This design was run with a modified .lib file in place of the original IHP SG13G2 PDK's. Gate delays, capacitances and power were changed (see the excerpt below), so these are not the results of the original IHP SG13G2. The PDK's .lef, .gds and wire RC files are unchanged.

`src/rtl/pc_fetch_unit.sv`:
```
// Program counter and instruction fetch stage: fetches a word over a req/ack
// handshake, holds it for the decoder, then computes the next PC on exec_done.
module pc_fetch_unit #(
  parameter int            AW       = 16,
  parameter logic [AW-1:0] PC_RESET = '0,
  parameter int            TIMEOUT  = 15
) (
  input  logic          clk,
  input  logic          rst_n,
  input  logic          run,
  output logic [AW-1:0] imem_addr,
  output logic          imem_req,
  input  logic [15:0]   imem_rdata,
  input  logic          imem_ack,
  output logic [15:0]   ir,
  output logic          ir_valid,
  input  logic          exec_done,
  input  logic          pl,
  input  logic          jb,
  input  logic          bc,
  input  logic          flag_z,
  input  logic          flag_n,
  input  logic [15:0]   bus_a,
  output logic [AW-1:0] pc,
  output logic          fetch_err
);

  typedef enum logic [1:0] {IDLE, FETCH, EXEC, ERR} state_t;

  state_t        state_q;
  logic [AW-1:0] pc_q;
  logic [AW-1:0] pc_d;
  logic [15:0]   ir_q;
  logic          ir_valid_q;
  logic          req_q;
  logic          err_q;
  logic [7:0]    cnt_q;

  logic [5:0]    ad_raw;
  logic [AW-1:0] ad;
  logic          cond;

  assign ad_raw = {ir_q[8:6], ir_q[2:0]};
  assign ad     = {{(AW-6){ad_raw[5]}}, ad_raw};
  assign cond   = bc ? flag_n : flag_z;

  // NOTE: pc_d gets a default before any branch so no latch is inferred.
  always_comb begin
    pc_d = pc_q + AW'(1);
    if (pl) begin
      if (jb)        pc_d = bus_a[AW-1:0];
      else if (cond) pc_d = pc_q + ad;
    end
  end

  // NOTE: all state is updated with non-blocking assignments so every
  // register samples the pre-edge values of the others.
  always_ff @(posedge clk or negedge rst_n) begin
    if (!rst_n) begin
      state_q    <= IDLE;
      pc_q       <= PC_RESET;
      ir_q       <= '0;
      ir_valid_q <= 1'b0;
      req_q      <= 1'b0;
      err_q      <= 1'b0;
      cnt_q      <= '0;
    end else begin
      case (state_q)
        IDLE: begin
          if (run) begin
            state_q <= FETCH;
            req_q   <= 1'b1;
            cnt_q   <= '0;
          end
        end
        FETCH: begin
          // An ack in the final allowed cycle takes priority over the timeout.
          if (imem_ack) begin
            ir_q       <= imem_rdata;
            ir_valid_q <= 1'b1;
            req_q      <= 1'b0;
            cnt_q      <= '0;
            state_q    <= EXEC;
          end else if (cnt_q == 8'(TIMEOUT - 1)) begin
            err_q   <= 1'b1;
            req_q   <= 1'b0;
            state_q <= ERR;
          end else begin
            cnt_q <= cnt_q + 8'd1;
          end
        end
        EXEC: begin
          if (exec_done) begin
            pc_q       <= pc_d;
            ir_valid_q <= 1'b0;
            if (run) begin
              state_q <= FETCH;
              req_q   <= 1'b1;
              cnt_q   <= '0;
            end else begin
              state_q <= IDLE;
            end
          end
        end
        ERR:     state_q <= ERR;
        default: state_q <= IDLE;
      endcase
    end
  end

  assign imem_addr = pc_q;
  assign imem_req  = req_q;
  assign ir        = ir_q;
  assign ir_valid  = ir_valid_q;
  assign pc        = pc_q;
  assign fetch_err = err_q;

endmodule

```
`config.mk`:
```
export PLATFORM = ihp-sg13g2
export DESIGN_NAME = pc_fetch_unit
export DESIGN_NICKNAME = d
export VERILOG_FILES = /design/src/rtl/pc_fetch_unit.sv
export SDC_FILE = /design/constraint.sdc
export NUM_CORES = 1
export LEC_CHECK = 0
export BUFFER_PORTS_ARGS = -buffer_cell sg13g2_buf_2
export CAP_MARGIN = 20
export CORE_MARGIN = 20
export CORE_UTILIZATION = 52
export CTS_CLUSTER_DIAMETER = 80
export CTS_CLUSTER_SIZE = 7
export DETAILED_ROUTE_END_ITERATION = 8
export GPL_ROUTABILITY_DRIVEN = 0
export GPL_TIMING_DRIVEN = 0
export HOLD_SLACK_MARGIN = 0.02
export LIB_FILES = /design/modified/sg13g2_stdcell_typ_1p20V_25C.lib
export PLACE_DENSITY = 0.79
export SYNTH_ARGS = -nofsm -noshare
export SYNTH_HDL_FRONTEND = slang
export SYNTH_SLANG_ARGS = --single-unit
```
`constraint.sdc`:
```
create_clock -name clk -period 1.7 [get_ports clk]
set_input_delay 0.34 -clock clk [delete_from_list [all_inputs] [get_ports clk]]
set_output_delay 0.34 -clock clk [all_outputs]
set_load 0.01 [all_outputs]
```
`ihp-sg13g2_excerpts/config.mk`:
```
# From ihp-sg13g2/config.mk (excerpt)
# The design's config.mk overrides what is set with ?=.
export DONT_USE_CELLS += \
sg13g2_lgcp_1 \
sg13g2_sighold \
sg13g2_slgcp_1 \
sg13g2_dfrbp_2
export IO_PLACER_V ?= Metal2
export IO_PLACER_H ?= Metal3
export CORE_MARGIN ?= 17.5
export PLACE_DENSITY ?= 0.65
export MIN_ROUTING_LAYER    ?= Metal2
export MAX_ROUTING_LAYER    ?= Metal5
```
`ihp-sg13g2_excerpts/tech.lef`:
```
# From ihp-sg13g2/lef/sg13g2_tech.lef (excerpt)
LAYER Metal1
  TYPE ROUTING ;
  DIRECTION HORIZONTAL ;
  PITCH 0.42 ;
  WIDTH 0.16 ;
END Metal1
LAYER Metal2
  TYPE ROUTING ;
  DIRECTION VERTICAL ;
  PITCH 0.48 ;
  WIDTH 0.20 ;
END Metal2
LAYER Metal3
  TYPE ROUTING ;
  DIRECTION HORIZONTAL ;
  PITCH 0.42 ;
  WIDTH 0.20 ;
END Metal3
LAYER Metal4
  TYPE ROUTING ;
  DIRECTION VERTICAL ;
  PITCH 0.48 ;
  WIDTH 0.20 ;
END Metal4
LAYER Metal5
  TYPE ROUTING ;
  DIRECTION HORIZONTAL ;
  PITCH 0.42 ;
  WIDTH 0.20 ;
END Metal5
# From ihp-sg13g2/lef/sg13g2_stdcell.lef (excerpt)
SITE CoreSite
  CLASS CORE ;
  SIZE 0.48 BY 3.78 ;
END CoreSite
```
`ihp-sg13g2_excerpts/setRC.tcl`:
```
# From ihp-sg13g2/setRC.tcl (excerpt)
# kohm/um and pF/um, for estimates until the routed wires are extracted.
set_layer_rc -layer Metal2 -resistance 2.53519E-03 -capacitance 1.69121E-04
set_layer_rc -layer Metal3 -resistance 1.54329E-03 -capacitance 1.82832E-04
set_layer_rc -layer Metal4 -resistance 6.31424E-04 -capacitance 1.66454E-04
set_layer_rc -layer Metal5 -resistance 6.84051E-04 -capacitance 8.57431E-05
set_wire_rc -signal -resistance 2.07259E-03 -capacitance 1.73072E-04
set_wire_rc -clock -resistance 2.48603E-03 -capacitance 1.44812E-04
```
`ihp-sg13g2_excerpts/modified/cells.lib`:
```
/* modified .lib: these are not the original PDK's values */
/* An excerpt, not the whole library; the values are the modified ones that the flow read. It holds,
   for a selection of cell families, the type with the most instances after synthesis of run 1. It
   also covers part of the worst setup path after synthesis of run 1. Some of that path's arcs have
   their delay table, with only the index points near the path's slews and loads. Where several
   tables fit an arc's edges, the slowest sets its delay; tables that set no delay on this path are
   left out. The other tables are samples, cut to their first index points. Other cells, attributes
   and tables are omitted. */
/* /design/modified/sg13g2_stdcell_typ_1p20V_25C.lib (modified) */
library (sg13g2_stdcell_typ_1p20V_25C) {
  delay_model : table_lookup;
  capacitive_load_unit (1,pf);
  leakage_power_unit : "1pW";
  time_unit : "1ns";
  voltage_unit : "1V";
  input_threshold_pct_fall : 50;
  input_threshold_pct_rise : 50;
  nom_voltage : 1.2;
  output_threshold_pct_fall : 50;
  output_threshold_pct_rise : 50;
  slew_lower_threshold_pct_fall : 20;
  slew_lower_threshold_pct_rise : 20;
  slew_upper_threshold_pct_fall : 80;
  slew_upper_threshold_pct_rise : 80;
  power_lut_template (POWER_7x7ds1) {
    variable_1 : input_transition_time;
    variable_2 : total_output_net_capacitance;
  }
  lu_table_template (TIMING_DELAY_7x7ds1) {
    variable_1 : input_net_transition;
    variable_2 : total_output_net_capacitance;
  }
  power_lut_template (passive_POWER_7x1ds1) {
    variable_1 : input_transition_time;
  }
  cell (sg13g2_a21oi_1) {
    area : 9.072;
    cell_leakage_power : 85.8578;
    pin (Y) {
      direction : "output";
      function : "!((A1*A2)+B1)";
      timing () {
        related_pin : "B1";
        timing_sense : negative_unate;
        timing_type : combinational;
        when : "(A1 * !A2)";
        cell_rise (TIMING_DELAY_7x7ds1) {
          index_1 ("0.0186, 0.0966");
          index_2 ("0.001, 0.0234, 0.039");
          values ( \
            "0.0309763, 0.124517, 0.187922", \
            "0.0500319, 0.149183, 0.212761" \
          );
        }
      }
    }
    pin (A1) {
      direction : "input";
      capacitance : 0.00322489;
    }
    pin (A2) {
      direction : "input";
      capacitance : 0.00326295;
    }
    pin (B1) {
      direction : "input";
      capacitance : 0.00307977;
    }
  }
  cell (sg13g2_and3_1) {
    area : 12.7008;
    cell_leakage_power : 64.5313;
    pin (X) {
      direction : "output";
      function : "(A*B*C)";
      timing () {
        related_pin : "B";
        timing_sense : positive_unate;
        timing_type : combinational;
        cell_rise (TIMING_DELAY_7x7ds1) {
          index_1 ("0.0186, 0.0966");
          index_2 ("0.001, 0.0234");
          values ( \
            "0.082257, 0.144895", \
            "0.107718, 0.170954" \
          );
        }
      }
    }
    pin (A) {
      direction : "input";
      capacitance : 0.00311894;
    }
    pin (B) {
      direction : "input";
      capacitance : 0.00309272;
    }
    pin (C) {
      direction : "input";
      capacitance : 0.00310265;
    }
  }
  cell (sg13g2_buf_1) {
    area : 7.2576;
    cell_leakage_power : 52.9522;
    pin (X) {
      direction : "output";
      function : "A";
    }
    pin (A) {
      direction : "input";
      capacitance : 0.00187861;
    }
  }
  cell (sg13g2_buf_16) {
    area : 45.36;
    pin (X) {
      direction : "output";
      function : "A";
      timing () {
        related_pin : "A";
        timing_sense : positive_unate;
        timing_type : combinational;
        cell_fall (TIMING_DELAY_7x7ds1) {
          index_1 ("0.0186, 0.0966");
          index_2 ("0.001, 0.3744, 0.624");
          values ( \
            "0.052392, 0.107535, 0.137209", \
            "0.0831303, 0.139347, 0.168948" \
          );
        }
      }
    }
    pin (A) {
      direction : "input";
      capacitance : 0.0141514;
    }
  }
  cell (sg13g2_dfrbpq_1) {
    area : 48.9888;
    cell_leakage_power : 224.627;
    pin (Q) {
      direction : "output";
      function : "IQ";
      timing () {
        related_pin : "CLK";
        timing_sense : non_unate;
        timing_type : rising_edge;
        cell_fall (TIMING_DELAY_7x7ds1) {
          index_1 ("0.0186, 0.0966");
          index_2 ("0.001, 0.0234, 0.039");
          values ( \
            "0.141942, 0.192389, 0.224233", \
            "0.176542, 0.227105, 0.259075" \
          );
        }
      }
    }
    pin (CLK) {
      direction : "input";
      capacitance : 0.00252041;
      internal_power () {
        rise_power (passive_POWER_7x1ds1) {
          index_1 ("0.0186, 0.0966");
          values ( \
            "0.0134771, 0.0130058" \
          );
        }
      }
    }
    pin (D) {
      direction : "input";
      capacitance : 0.00129185;
    }
    pin (RESET_B) {
      direction : "input";
      capacitance : 0.00462886;
    }
    ff (IQ,IQN) {
      clear : "RESET_B'";
      clocked_on : "CLK";
      next_state : "D";
    }
  }
  cell (sg13g2_inv_1) {
    area : 5.4432;
    cell_leakage_power : 45.9923;
    pin (Y) {
      direction : "output";
      function : "!(A)";
      timing () {
        related_pin : "A";
        timing_sense : negative_unate;
        timing_type : combinational;
        cell_rise (TIMING_DELAY_7x7ds1) {
          index_1 ("0.0186, 0.0966");
          index_2 ("0.001, 0.0234");
          values ( \
            "0.0193308, 0.0798031", \
            "0.0374434, 0.119736" \
          );
        }
      }
    }
    pin (A) {
      direction : "input";
      capacitance : 0.00246601;
    }
  }
  cell (sg13g2_mux2_1) {
    area : 18.144;
    cell_leakage_power : 130.56;
    pin (X) {
      direction : "output";
      function : "(!S*A0)+(S*A1)";
      timing () {
        related_pin : "A0";
        timing_sense : positive_unate;
        timing_type : combinational;
        cell_rise (TIMING_DELAY_7x7ds1) {
          index_1 ("0.0186, 0.0966, 0.174");
          index_2 ("0.001, 0.0234, 0.039");
          values ( \
            "0.0754296, 0.142855, 0.185236", \
            "0.109336, 0.177079, 0.219553", \
            "0.13241, 0.201005, 0.243615" \
          );
        }
      }
      internal_power () {
        related_pin : "S";
        rise_power (POWER_7x7ds1) {
          index_1 ("0.0186, 0.0966");
          index_2 ("0.001, 0.0234");
          values ( \
            "0.00608144, 0.00633644", \
            "0.00602024, 0.00626231" \
          );
        }
      }
    }
    pin (A0) {
      direction : "input";
      capacitance : 0.00291958;
    }
    pin (A1) {
      direction : "input";
      capacitance : 0.00302884;
    }
    pin (S) {
      direction : "input";
      capacitance : 0.00530283;
    }
  }
  cell (sg13g2_nand2_1) {
    area : 7.2576;
    cell_leakage_power : 56.0595;
    pin (Y) {
      direction : "output";
      function : "!(A*B)";
    }
    pin (A) {
      direction : "input";
      capacitance : 0.00288593;
    }
    pin (B) {
      direction : "input";
      capacitance : 0.00297812;
    }
  }
  cell (sg13g2_nand4_1) {
    area : 10.8864;
    pin (Y) {
      direction : "output";
      function : "!(A*B*C*D)";
      timing () {
        related_pin : "A";
        timing_sense : negative_unate;
        timing_type : combinational;
        cell_fall (TIMING_DELAY_7x7ds1) {
          index_1 ("0.0186, 0.0966");
          index_2 ("0.001, 0.0234");
          values ( \
            "0.0634278, 0.262193", \
            "0.092445, 0.299146" \
          );
        }
      }
    }
    pin (A) {
      direction : "input";
      capacitance : 0.00287103;
    }
    pin (B) {
      direction : "input";
      capacitance : 0.00301034;
    }
    pin (C) {
      direction : "input";
      capacitance : 0.00302907;
    }
    pin (D) {
      direction : "input";
      capacitance : 0.00299934;
    }
  }
  cell (sg13g2_nor2_1) {
    area : 7.2576;
    cell_leakage_power : 40.6325;
    pin (Y) {
      direction : "output";
      function : "!(A+B)";
    }
    pin (A) {
      direction : "input";
      capacitance : 0.00361841;
    }
    pin (B) {
      direction : "input";
      capacitance : 0.00347368;
    }
  }
  cell (sg13g2_nor4_2) {
    area : 21.7728;
    pin (Y) {
      direction : "output";
      function : "!(A+B+C+D)";
      timing () {
        related_pin : "B";
        timing_sense : negative_unate;
        timing_type : combinational;
        cell_rise (TIMING_DELAY_7x7ds1) {
          index_1 ("0.0186, 0.0966, 0.174");
          index_2 ("0.001, 0.0468");
          values ( \
            "0.126618, 0.453639", \
            "0.156809, 0.485411", \
            "0.176458, 0.510679" \
          );
        }
      }
    }
    pin (A) {
      direction : "input";
      capacitance : 0.00685307;
    }
    pin (B) {
      direction : "input";
      capacitance : 0.00680342;
    }
    pin (C) {
      direction : "input";
      capacitance : 0.00674975;
    }
    pin (D) {
      direction : "input";
      capacitance : 0.00658542;
    }
  }
  cell (sg13g2_o21ai_1) {
    area : 9.072;
    cell_leakage_power : 68.3856;
    pin (Y) {
      direction : "output";
      function : "!((A1+A2)*B1)";
      timing () {
        related_pin : "A1";
        timing_sense : negative_unate;
        timing_type : combinational;
        cell_rise (TIMING_DELAY_7x7ds1) {
          index_1 ("0.0186, 0.0966, 0.174");
          index_2 ("0.001, 0.0234");
          values ( \
            "0.0614942, 0.205737", \
            "0.0877204, 0.235549", \
            "0.104773, 0.261064" \
          );
        }
      }
      internal_power () {
        related_pin : "B1";
        rise_power (POWER_7x7ds1) {
          index_1 ("0.0186, 0.0966");
          index_2 ("0.001, 0.0234, 0.039");
          values ( \
            "0.00158805, 0.00206962, 0.00206247", \
            "0.00144423, 0.0018483, 0.00188484" \
          );
        }
      }
    }
    pin (A1) {
      direction : "input";
      capacitance : 0.00374242;
    }
    pin (A2) {
      direction : "input";
      capacitance : 0.00370807;
    }
    pin (B1) {
      direction : "input";
      capacitance : 0.00356269;
    }
  }
  cell (sg13g2_or3_1) {
    area : 12.7008;
    cell_leakage_power : 62.1807;
    pin (X) {
      direction : "output";
      function : "(A+B+C)";
      timing () {
        related_pin : "C";
        timing_sense : positive_unate;
        timing_type : combinational;
        cell_rise (TIMING_DELAY_7x7ds1) {
          index_1 ("0.0186, 0.0966");
          index_2 ("0.001, 0.0234");
          values ( \
            "0.0716272, 0.155603", \
            "0.117662, 0.202778" \
          );
        }
      }
    }
    pin (A) {
      direction : "input";
      capacitance : 0.00329467;
    }
    pin (B) {
      direction : "input";
      capacitance : 0.00321009;
    }
    pin (C) {
      direction : "input";
      capacitance : 0.00305191;
    }
  }
  cell (sg13g2_xnor2_1) {
    area : 14.5152;
    cell_leakage_power : 140.232;
    pin (Y) {
      direction : "output";
      function : "!(A^B)";
      timing () {
        related_pin : "A";
        timing_sense : non_unate;
        timing_type : combinational;
        cell_rise (TIMING_DELAY_7x7ds1) {
          index_1 ("0.0186, 0.0966");
          index_2 ("0.001, 0.0234, 0.039");
          values ( \
            "0.0402531, 0.137947, 0.204497", \
            "0.060634, 0.161751, 0.22857" \
          );
        }
      }
    }
    pin (A) {
      direction : "input";
      capacitance : 0.00680237;
    }
    pin (B) {
      direction : "input";
      capacitance : 0.00615686;
    }
  }
}
```
Results with the modified .lib:
Word level (Yosys, flattened, before mapping)
Index checks and enable logic that the tools add are counted.
{"block": "op_classes", "muxes": 23, "n_addsub": 3, "n_bitwise": 1, "eq_ne": 9, "n_reduce_logical": 10}
{"op": "$mux W16", "count": 3}
{"op": "$mux W8", "count": 4}
{"op": "$pmux W8 S3", "count": 1}
{"op": "$add A16 B1 Y16 const B", "count": 1}
{"op": "$add A16 B16 Y16", "count": 1}
{"op": "$reduce_and A3 Y1", "count": 5}
{"op": "$add A8 B1 Y8 const B", "count": 1}
{"op": "$eq A8 B4 Y1 const B", "count": 1}
{"op": "$mux W1", "count": 8}
{"op": "$mux W2", "count": 4}
{"op": "$pmux W2 S4", "count": 1}
{"op": "$ne A2 B2 Y1 const B", "count": 3}
{"op": "$ne A3 B3 Y1 const B", "count": 2}
{"op": "$eq A2 B2 Y1 const B", "count": 2}
{"op": "$reduce_and A2 Y1", "count": 2}
{"op": "$pmux W1 S3", "count": 1}
{"op": "$reduce_bool A3 Y1", "count": 1}
{"op": "$eq A2 B1 Y1 const B", "count": 1}
{"op": "$logic_not A2 Y1", "count": 1}
{"op": "$pmux W1 S2", "count": 1}
{"op": "$reduce_bool A2 Y1", "count": 1}
{"op": "$not A1 Y1", "count": 1}
{"block": "totals", "word_cells": 53, "ff_bits": 45}

Depth between registers and ports, before layout
Gate-level depths: netlist of run 1.
{"block": "depth", "depth_word": 4, "mapped_depth": 9, "depth_no_buf": 7}

Least setup slack after synthesis of run 1
No wires, ideal clock.
{"block": "synth_timing", "path_type": "register -> register", "start": "register pc_q[6], in the netlist imem_addr[6]", "end": "register pc_q[15], in the netlist imem_addr[15]", "path_buffers": 1, "path_stages_with_launch": 9, "slack_ns": 0.435, "arrival_time_ns": 1.142, "cell_sequence": "dfrbpq_1 > buf_16 > nor4_2 > nand3b_1 > or3_1 > a21oi_1 > and3_1 > or3_1 > nand4_1"}
{"block": "synth_between", "elab_chain_cells": 4, "word_cells_on_any_way": 5, "cone_classes": "2 x add/sub; 3 x mux"}
{"element": "from (decl)", "line": "31", "source": "logic [AW-1:0] pc_q;"}
{"element": "from (signal assigned)", "line": "94", "source": "pc_q <= pc_d;"}
{"element": "$add A16 B1 Y16 / $add A16 B16 Y16 (equally long branches)", "line": "49, 52"}
{"element": "$mux W16", "line": "52", "source": "else if (cond) pc_d = pc_q + ad;"}
{"element": "$mux W16", "line": "51", "source": "if (jb) pc_d = bus_a[AW-1:0];"}
{"element": "$mux W16 *", "line": "50", "source": "if (pl) begin"}
Every way passes the cells marked *; elsewhere a longest branch is shown, timed or not.
A chain may end at the register's enable or synchronous reset.

Worst setup path after layout of run 1
{"block": "layout_timing", "start": "register pc_q[4], in the netlist imem_addr[4]", "end": "register pc_q[10], in the netlist imem_addr[10]"}
Same word-level chain as after synthesis.

Cells and area after synthesis of run 1, for the excerpt's cell types
{"cell_type": "o21ai_1", "count": 49, "total_area_um2": 444.5}
{"cell_type": "dfrbpq_1", "count": 45, "total_area_um2": 2204.5}
{"cell_type": "nor2_1", "count": 35, "total_area_um2": 254.0}
{"cell_type": "buf_1", "count": 30, "total_area_um2": 217.7}
{"cell_type": "nand2_1", "count": 28, "total_area_um2": 203.2}
{"cell_type": "a21oi_1", "count": 24, "total_area_um2": 217.7}
{"cell_type": "mux2_1", "count": 20, "total_area_um2": 362.9}
{"cell_type": "inv_1", "count": 15, "total_area_um2": 81.6}
{"cell_type": "xnor2_1", "count": 13, "total_area_um2": 188.7}
{"cell_type": "and3_1", "count": 7, "total_area_um2": 88.9}
{"cell_type": "nand4_1", "count": 6, "total_area_um2": 65.3}
{"cell_type": "or3_1", "count": 5, "total_area_um2": 63.5}
{"cell_type": "nor4_2", "count": 4, "total_area_um2": 87.1}
{"cell_type": "buf_16", "count": 2, "total_area_um2": 90.7}
{"cell_type": "types not in the excerpt (19)", "count": 110, "total_area_um2": 1260.4}
{"cell_type": "total", "count": 393, "total_area_um2": 5830.9}

Cell delays on the worst setup path before layout of run 1
No wires, ideal clock.
{"block": "synth_path_start", "path_type": "register -> register", "launch_clock_arrival_ns": 0.0000}
{"cell_type": "dfrbpq_1", "pins": "CLK -> Q", "edges": "rise -> fall", "in_slew_ns": 0.0000, "fanout": 3, "load_cap_pF": 0.0258, "cell_delay_ns": 0.1889, "out_arrival_ns": 0.1889}
{"cell_type": "buf_16", "pins": "A -> X", "edges": "fall -> fall", "in_slew_ns": 0.0789, "fanout": 10, "load_cap_pF": 0.0350, "cell_delay_ns": 0.0812, "out_arrival_ns": 0.2702}
{"cell_type": "nor4_2", "pins": "B -> Y", "edges": "fall -> rise", "in_slew_ns": 0.0204, "fanout": 2, "load_cap_pF": 0.0064, "cell_delay_ns": 0.1659, "out_arrival_ns": 0.4361}
{"cell_type": "nand3b_1", "pins": "C -> Y", "edges": "rise -> fall", "in_slew_ns": 0.1455, "fanout": 2, "load_cap_pF": 0.0059, "cell_delay_ns": 0.1424, "out_arrival_ns": 0.5785}
{"cell_type": "or3_1", "pins": "C -> X", "edges": "fall -> fall", "in_slew_ns": 0.0935, "fanout": 1, "load_cap_pF": 0.0030, "cell_delay_ns": 0.1866, "out_arrival_ns": 0.7651}
{"cell_type": "a21oi_1", "pins": "B1 -> Y", "edges": "fall -> rise", "in_slew_ns": 0.0442, "fanout": 4, "load_cap_pF": 0.0130, "cell_delay_ns": 0.0882, "out_arrival_ns": 0.8532}
{"cell_type": "and3_1", "pins": "B -> X", "edges": "rise -> rise", "in_slew_ns": 0.0963, "fanout": 2, "load_cap_pF": 0.0071, "cell_delay_ns": 0.1248, "out_arrival_ns": 0.9781}
{"cell_type": "or3_1", "pins": "C -> X", "edges": "rise -> rise", "in_slew_ns": 0.0402, "fanout": 1, "load_cap_pF": 0.0029, "cell_delay_ns": 0.0916, "out_arrival_ns": 1.0696}
{"cell_type": "nand4_1", "pins": "A -> Y", "edges": "rise -> fall", "in_slew_ns": 0.0362, "fanout": 1, "load_cap_pF": 0.0013, "cell_delay_ns": 0.0727, "out_arrival_ns": 1.1423}
{"block": "synth_path_end", "arrival_time_ns": 1.1423, "t_required_ns": 1.5774, "slack_ns": 0.4351}

Results with the modified .lib:
==> qor.yml, run 1 <==
run_status:
  outcome: "finished, final reports clean"
cts:
  cts.sinks: 45
  cts_tree: "built"
  clkTransAtPathRegs_ns: 0.04
  cts_htree_levels: 3
  insertion_delay_ns: 0.18
  clockBufferDepth: 2
  cts_root_buf: "buf_4"
  numCtsBuffers: 9
worst_setup_path:
  critPathLaunch: "imem_addr[4]$_DFFE_PN0P_"
  start_kind: "register"
  cp.arrival_ns: 1.67
  crit_required_ns: 1.76
  critPathKind: "register to register"
  worst_setup_path_end_kind: "register"
  cp_max_fo: 8
  r2r_start: "imem_addr[4]$_DFFE_PN0P_"
floorplan:
  die_h_um: 145.9
  start_util_pct: 54.11
  tap_cells: 0
  die_w_um: 145.9
  die-area_um2: 21290
  coreArea_um2: 10780
  row_count: 27
  num_io_pins: 93
timing:
  min_period_over_period_pct: 94.54
  rsz0062_at_grt: "no"
  clock_skew_ns: 0.007907
  finalCriticalPeriod_ns: 1.607
  fmax_mhz: 622.2
  tightest_slew_ns: 0.4215
  hold_viol_final: 0
  drv_fanout: 0
  slew_headroom_pct: 83.19
  drv_slew: 0
  setup_ws_ns: 0.09286
  setup_tns_ns: 0
  finalSetupViolations: 0
job:
  maxCapViolations: 0
synthesis:
  ys_types: 33
  synth_area_leader_cell: "dfrbpq_1"
  syn_nets: 435
  synth.cell_area_um2: 5831
  synth-seq-area-share_pct: 37.81
  ys_top_cells_by_count: "o21ai_1, dfrbpq_1, nor2_1"
  synth_warnings: 1
  synth_cells: 393
  synthTopCellsByArea: "dfrbpq_1, o21ai_1, mux2_1, nor2_1, buf_1"
  synth_top_area_share_pct: 37.81
  ys_ff_latch: 45
  synth.most_common_cell: "o21ai_1"
  synthFlopType: "dfrbpq_1"
  syn_avg_cell_area_um2: 14.84
cells_and_area:
  antenna_cells: 0
  seqCellArea_um2: 2205
  drive_above_1_share_pct: 23.77
  area_growth_pct: 20.94
  n_fill_cell: 576
  multi_input_area_um2: 3072
  nNetsFinal: 571
drt:
  drt_wl_total_um: 14080
  drc: 0
  vias_per_cell: 6.277
  drt-initial-drc-count: 284
  vias: 3327
  drtPass1Iterations: 5
  ant_nets: 0
  wl_per_cell_um: 26.57
placed_design:
  port_buffers: 91
  dp_hpwl_um: 11200
  dp_slack_ns: 0.02828
grt:
  grt_pass1_vias: 3135
  track_usage_pct: 8.851
  antenna_found_initial: 0
  grt_overflow: 0
  grt_pass1_wl_um: 21430
  grt_start_max_net_pins: 9
hold_path:
  holdCritPathClass: "register to register"
  hold_start: "fetch_err$_DFFE_PN0P_"
power_and_ir_drop:
  p_per_area_nw_per_um2: 760.9
  ir_drop_v: 0.01027
  leakage_nw: 142.4
[cell families (layout without fill, tap and decap cells)]
family	after synthesis	in the layout	synth area share (%)
mux	20	20	6.223
flops	45	45	37.81
compound gates	104	104	17.85
xor+xnor	20	20	4.979
simple gates	146	146	23.62
buf+inv	58	195	9.522
[what timing repair did]
item / 4_1_cts / 5_1_grt
endpoints found under the hold margin: 0 / 0
resized for setup: 0 / 0
hold buffers: 0 / 0
setup buffers: 0 / 8
endpoints found under the setup margin: 0 / 6
[final timing paths]
kind | cells past startpoint | to | slack, ns
hold reg to reg | 2 | fetch_err$_DFFE_PN0P_ | 0.26
max in group asynchronous | 5 | ir[14]$_DFFE_PN0P_ | 0.64
setup reg to reg | 9 | imem_addr[10]$_DFFE_PN0P_ | 0.09
setup / recovery | 9 | imem_addr[10]$_DFFE_PN0P_ | 0.09
hold / removal | 2 | fetch_err$_DFFE_PN0P_ | 0.26
min in group asynchronous | 2 | imem_addr[1]$_DFFE_PN0P_ | 0.42
[through the flow]
stage	instance area (µm²)	util, %	cells	power [mW]	hold WS [ns]
2_1_floorplan	5831	-	393	4.131	0.2577
3_3_place_gp	6657	61.77	484	4.819	0.2499
3_5_place_dp	6846	63.52	510	4.952	0.2551
4_1_cts	6993	64.88	522	5.374	0.2654
5_1_grt	7053	65.44	530	5.681	0.2910
6_report	7053	65.44	530	5.366	0.2636
[report_power, final]
| part | internal (mW) | switching [mW] |
|---|---|---|
| Sequential | 2.43 | 0.226 |
| Clock | 0.182 | 0.229 |
| Combinational | 1.02 | 1.28 |
| Total | 3.63 | 1.74 |
[flip-flops by register name, summed over array words and instances (netlist names)]
name,count
ir,16
imem_addr,16
fetch_err,1
state_q,2
imem_req,1
ir_valid,1
cnt_q,8
[cells in the final DEF (no fill, tap or decap), types with 11 or more instances in the layout]
| master | synthesis | routed |
|---|---|---|
| nand3_1 | 11 | 11 |
| nor2_1 | 35 | 35 |
| a21oi_1 | 24 | 24 |
| mux2_1 | 20 | 20 |
| inv_1 | 15 | 18 |
| a22oi_1 | 16 | 16 |
| buf_4 | 4 | 13 |
| nand2_1 | 28 | 28 |
| dfrbpq_1 | 45 | 45 |
| o21ai_1 | 49 | 49 |
| buf_1 | 30 | 63 |
| buf_2 | 4 | 96 |
| xnor2_1 | 13 | 13 |
[area by class of cell]
cell class                      instances  area share, %
Multi-Input combinational cell        290          43.56
Timing Repair Buffer                  125          15.23
Sequential cell                        45          31.26
Clock inverter                          3         0.2315
Inverter                               15          1.158
Clock buffer                            9          1.852
Buffer                                 43          6.715
[layer usage]
| metal | wire length (µm) | part of all wire, % | vias to the layer above | global-route usage, % |
|---|---|---|---|---|
| Metal5 | 52 | 0.37 | - | 0 |
| Metal4 | 845 | 6.0 | 5 | 0.04328 |
| Metal3 | 6257 | 44 | 151 | 13.80 |
| Metal2 | 6929 | 49 | 1492 | 22.66 |
| Metal1 | - | - | 1679 | - |
[worst max-delay path, cell delays in order, from the launching register on]
cell      delay, ns
dfrbpq_1       0.17
buf_4          0.08
buf_1          0.14
nand2_1        0.10
a21oi_1        0.17
inv_1          0.12
nor4_2         0.36
or3_1          0.21
a21oi_1        0.05
o21ai_1        0.09
Note: power is estimated with default switching activity, not from simulation.
==> run 2, diff against run 1 <==
--- a/config.mk
+++ b/config.mk
@@ -17,6 +17,7 @@
 export HOLD_SLACK_MARGIN = 0.02
 export LIB_FILES = /design/modified/sg13g2_stdcell_typ_1p20V_25C.lib
 export PLACE_DENSITY = 0.79
+export SETUP_SLACK_MARGIN = 0.1
 export SYNTH_ARGS = -nofsm -noshare
 export SYNTH_HDL_FRONTEND = slang
 export SYNTH_SLANG_ARGS = --single-unit
Results with the modified .lib:
==> qor.yml, run 2 (synthesis results as in run 1) <==
floorplan:
  start_util_pct: 54.11
  num_io_pins: 93
  die-area_um2: 21290
  row_count: 27
  die_w_um: 145.9
  die_h_um: 145.9
  tap_cells: 0
  coreArea_um2: 10780
timing:
  tightest_slew_ns: 0.4374
  rsz0062_at_grt: "yes"
  whs_ns: 0.2632
  setup_ws_ns: 0.1757
  setup_tns_ns: 0
  clock_skew_ns: 0.009392
  min_period_over_period_pct: 89.66
  hold_viol_final: 0
  finalCriticalPeriod_ns: 1.524
  drv_fanout: 0
  finalSetupViolations: 0
  slew_headroom_pct: 82.56
  drv_slew: 0
  fmax_mhz: 656.1
cells_and_area:
  antenna_cells: 0
  n_fill_cell: 575
  final_cell_mix: "buf_2, buf_1, o21ai_1, dfrbpq_1, nor2_1"
  layout_commonest_cell: "buf_2"
  drive_above_1_share_pct: 24.95
  nNetsFinal: 570
  design_area_um2: 7062
  multi_input_area_um2: 3084
  area_growth_pct: 21.10
  seqCellArea_um2: 2205
drt:
  drt_wl_total_um: 14130
  vias: 3360
  ant_nets: 0
  vias_per_cell: 6.352
  drtPass1Iterations: 5
  wl_per_cell_um: 26.70
  drt-initial-drc-count: 297
  drc: 0
worst_setup_path:
  crit_required_ns: 1.76
  critPathKind: "input port to register"
  cp_max_fo: 7
  start_kind: "input port"
  cp.arrival_ns: 1.59
  worst_setup_path_end_kind: "register"
placed_design:
  dp_slack_ns: 0.02828
  dpl_cell_area_um2: 6846
  dp_hpwl_um: 11200
  port_buffers: 91
grt:
  track_usage_pct: 8.893
  grt_start_max_net_pins: 9
  grt_pass1_vias: 3144
  grt_overflow: 0
  grt_pass1_wl_um: 21510
  antenna_found_initial: 0
cts:
  cts_hold_repair.buffers: 0
  numCtsBuffers: 9
  clockBufferDepth: 2
  clkTransAtPathRegs_ns: 0.04
  insertion_delay_ns: 0.18
  cts_tree: "built"
  cts.sinks: 45
  cts_htree_levels: 3
  cts_root_buf: "buf_4"
power_and_ir_drop:
  leakage_nw: 142.4
  ir_drop_v: 0.01029
  p_per_area_nw_per_um2: 762.9
run_status:
  outcome: "finished, final reports clean"
job:
  maxCapViolations: 0
hold_path:
  holdCritPathClass: "register to register"
run 2: what timing repair did:
action / 4_1_cts / 5_1_grt
setup buffers: 3 / 4
hold endpoints to repair: 0 / 0
endpoints found under the setup margin: 5 / 9
gates resized for setup: 0 / 6
pin swaps: 2 / 4
run 2: final cells by class:
type | instances | area share [%]
buffer | 43 | 6.706
inverter | 15 | 1.156
timing repair buffer | 124 | 15.16
clock buffer | 9 | 1.850
multi-input combinational | 290 | 43.68
sequential | 45 | 31.22
clock inverter | 3 | 0.2312
run 2: path summary, 6_finish.rpt:
kind / from / end / slack, ns / cells after the start
max: bc / imem_addr[5]$_DFFE_PN0P_ / 0.18 / 6
min: fetch_err$_DFFE_PN0P_ / fetch_err$_DFFE_PN0P_ / 0.26 / 2
max reg2reg: state_q[0]$_DFFE_PN0P_ / imem_addr[5]$_DFFE_PN0P_ / 0.18 / 11
min reg2reg: fetch_err$_DFFE_PN0P_ / fetch_err$_DFFE_PN0P_ / 0.26 / 2
max in group asynchronous: rst_n / ir[14]$_DFFE_PN0P_ / 0.64 / 5
min in group asynchronous: rst_n / imem_addr[1]$_DFFE_PN0P_ / 0.42 / 2
run 2: per-layer routing:
| metal | share of wire (%) | vias to the layer above | wire length (µm) | global-route usage (%) |
|---|---|---|---|---|
| Metal1 | - | 1676 | - | - |
| Metal2 | 49 | 1512 | 6956 | 22.85 |
| Metal3 | 44 | 164 | 6234 | 13.80 |
| Metal4 | 6.0 | 8 | 848 | 0.04328 |
| Metal5 | 0.61 | - | 86 | 0 |
run 2: critical path, stage by stage:
cell	delay [ns]
buf_2	0.06
mux2_1	0.23
nand2_1	0.29
nor2_1	0.46
a21oi_1	0.11
o21ai_1	0.10
run 2: power breakdown:
group | switching [mW] | internal [mW]
registers | 0.226 | 2.43
logic | 1.29 | 1.03
clock network | 0.232 | 0.182
total | 1.75 | 3.64
run 2: metrics by stage:
stage	power, mW	util (%)	cells
final	5.387	65.52	529
after global placement	4.819	61.77	484
after global routing	5.701	65.52	529
after floorplan	4.131	-	393
after detailed placement	4.952	63.52	510
after CTS	5.387	65.08	525
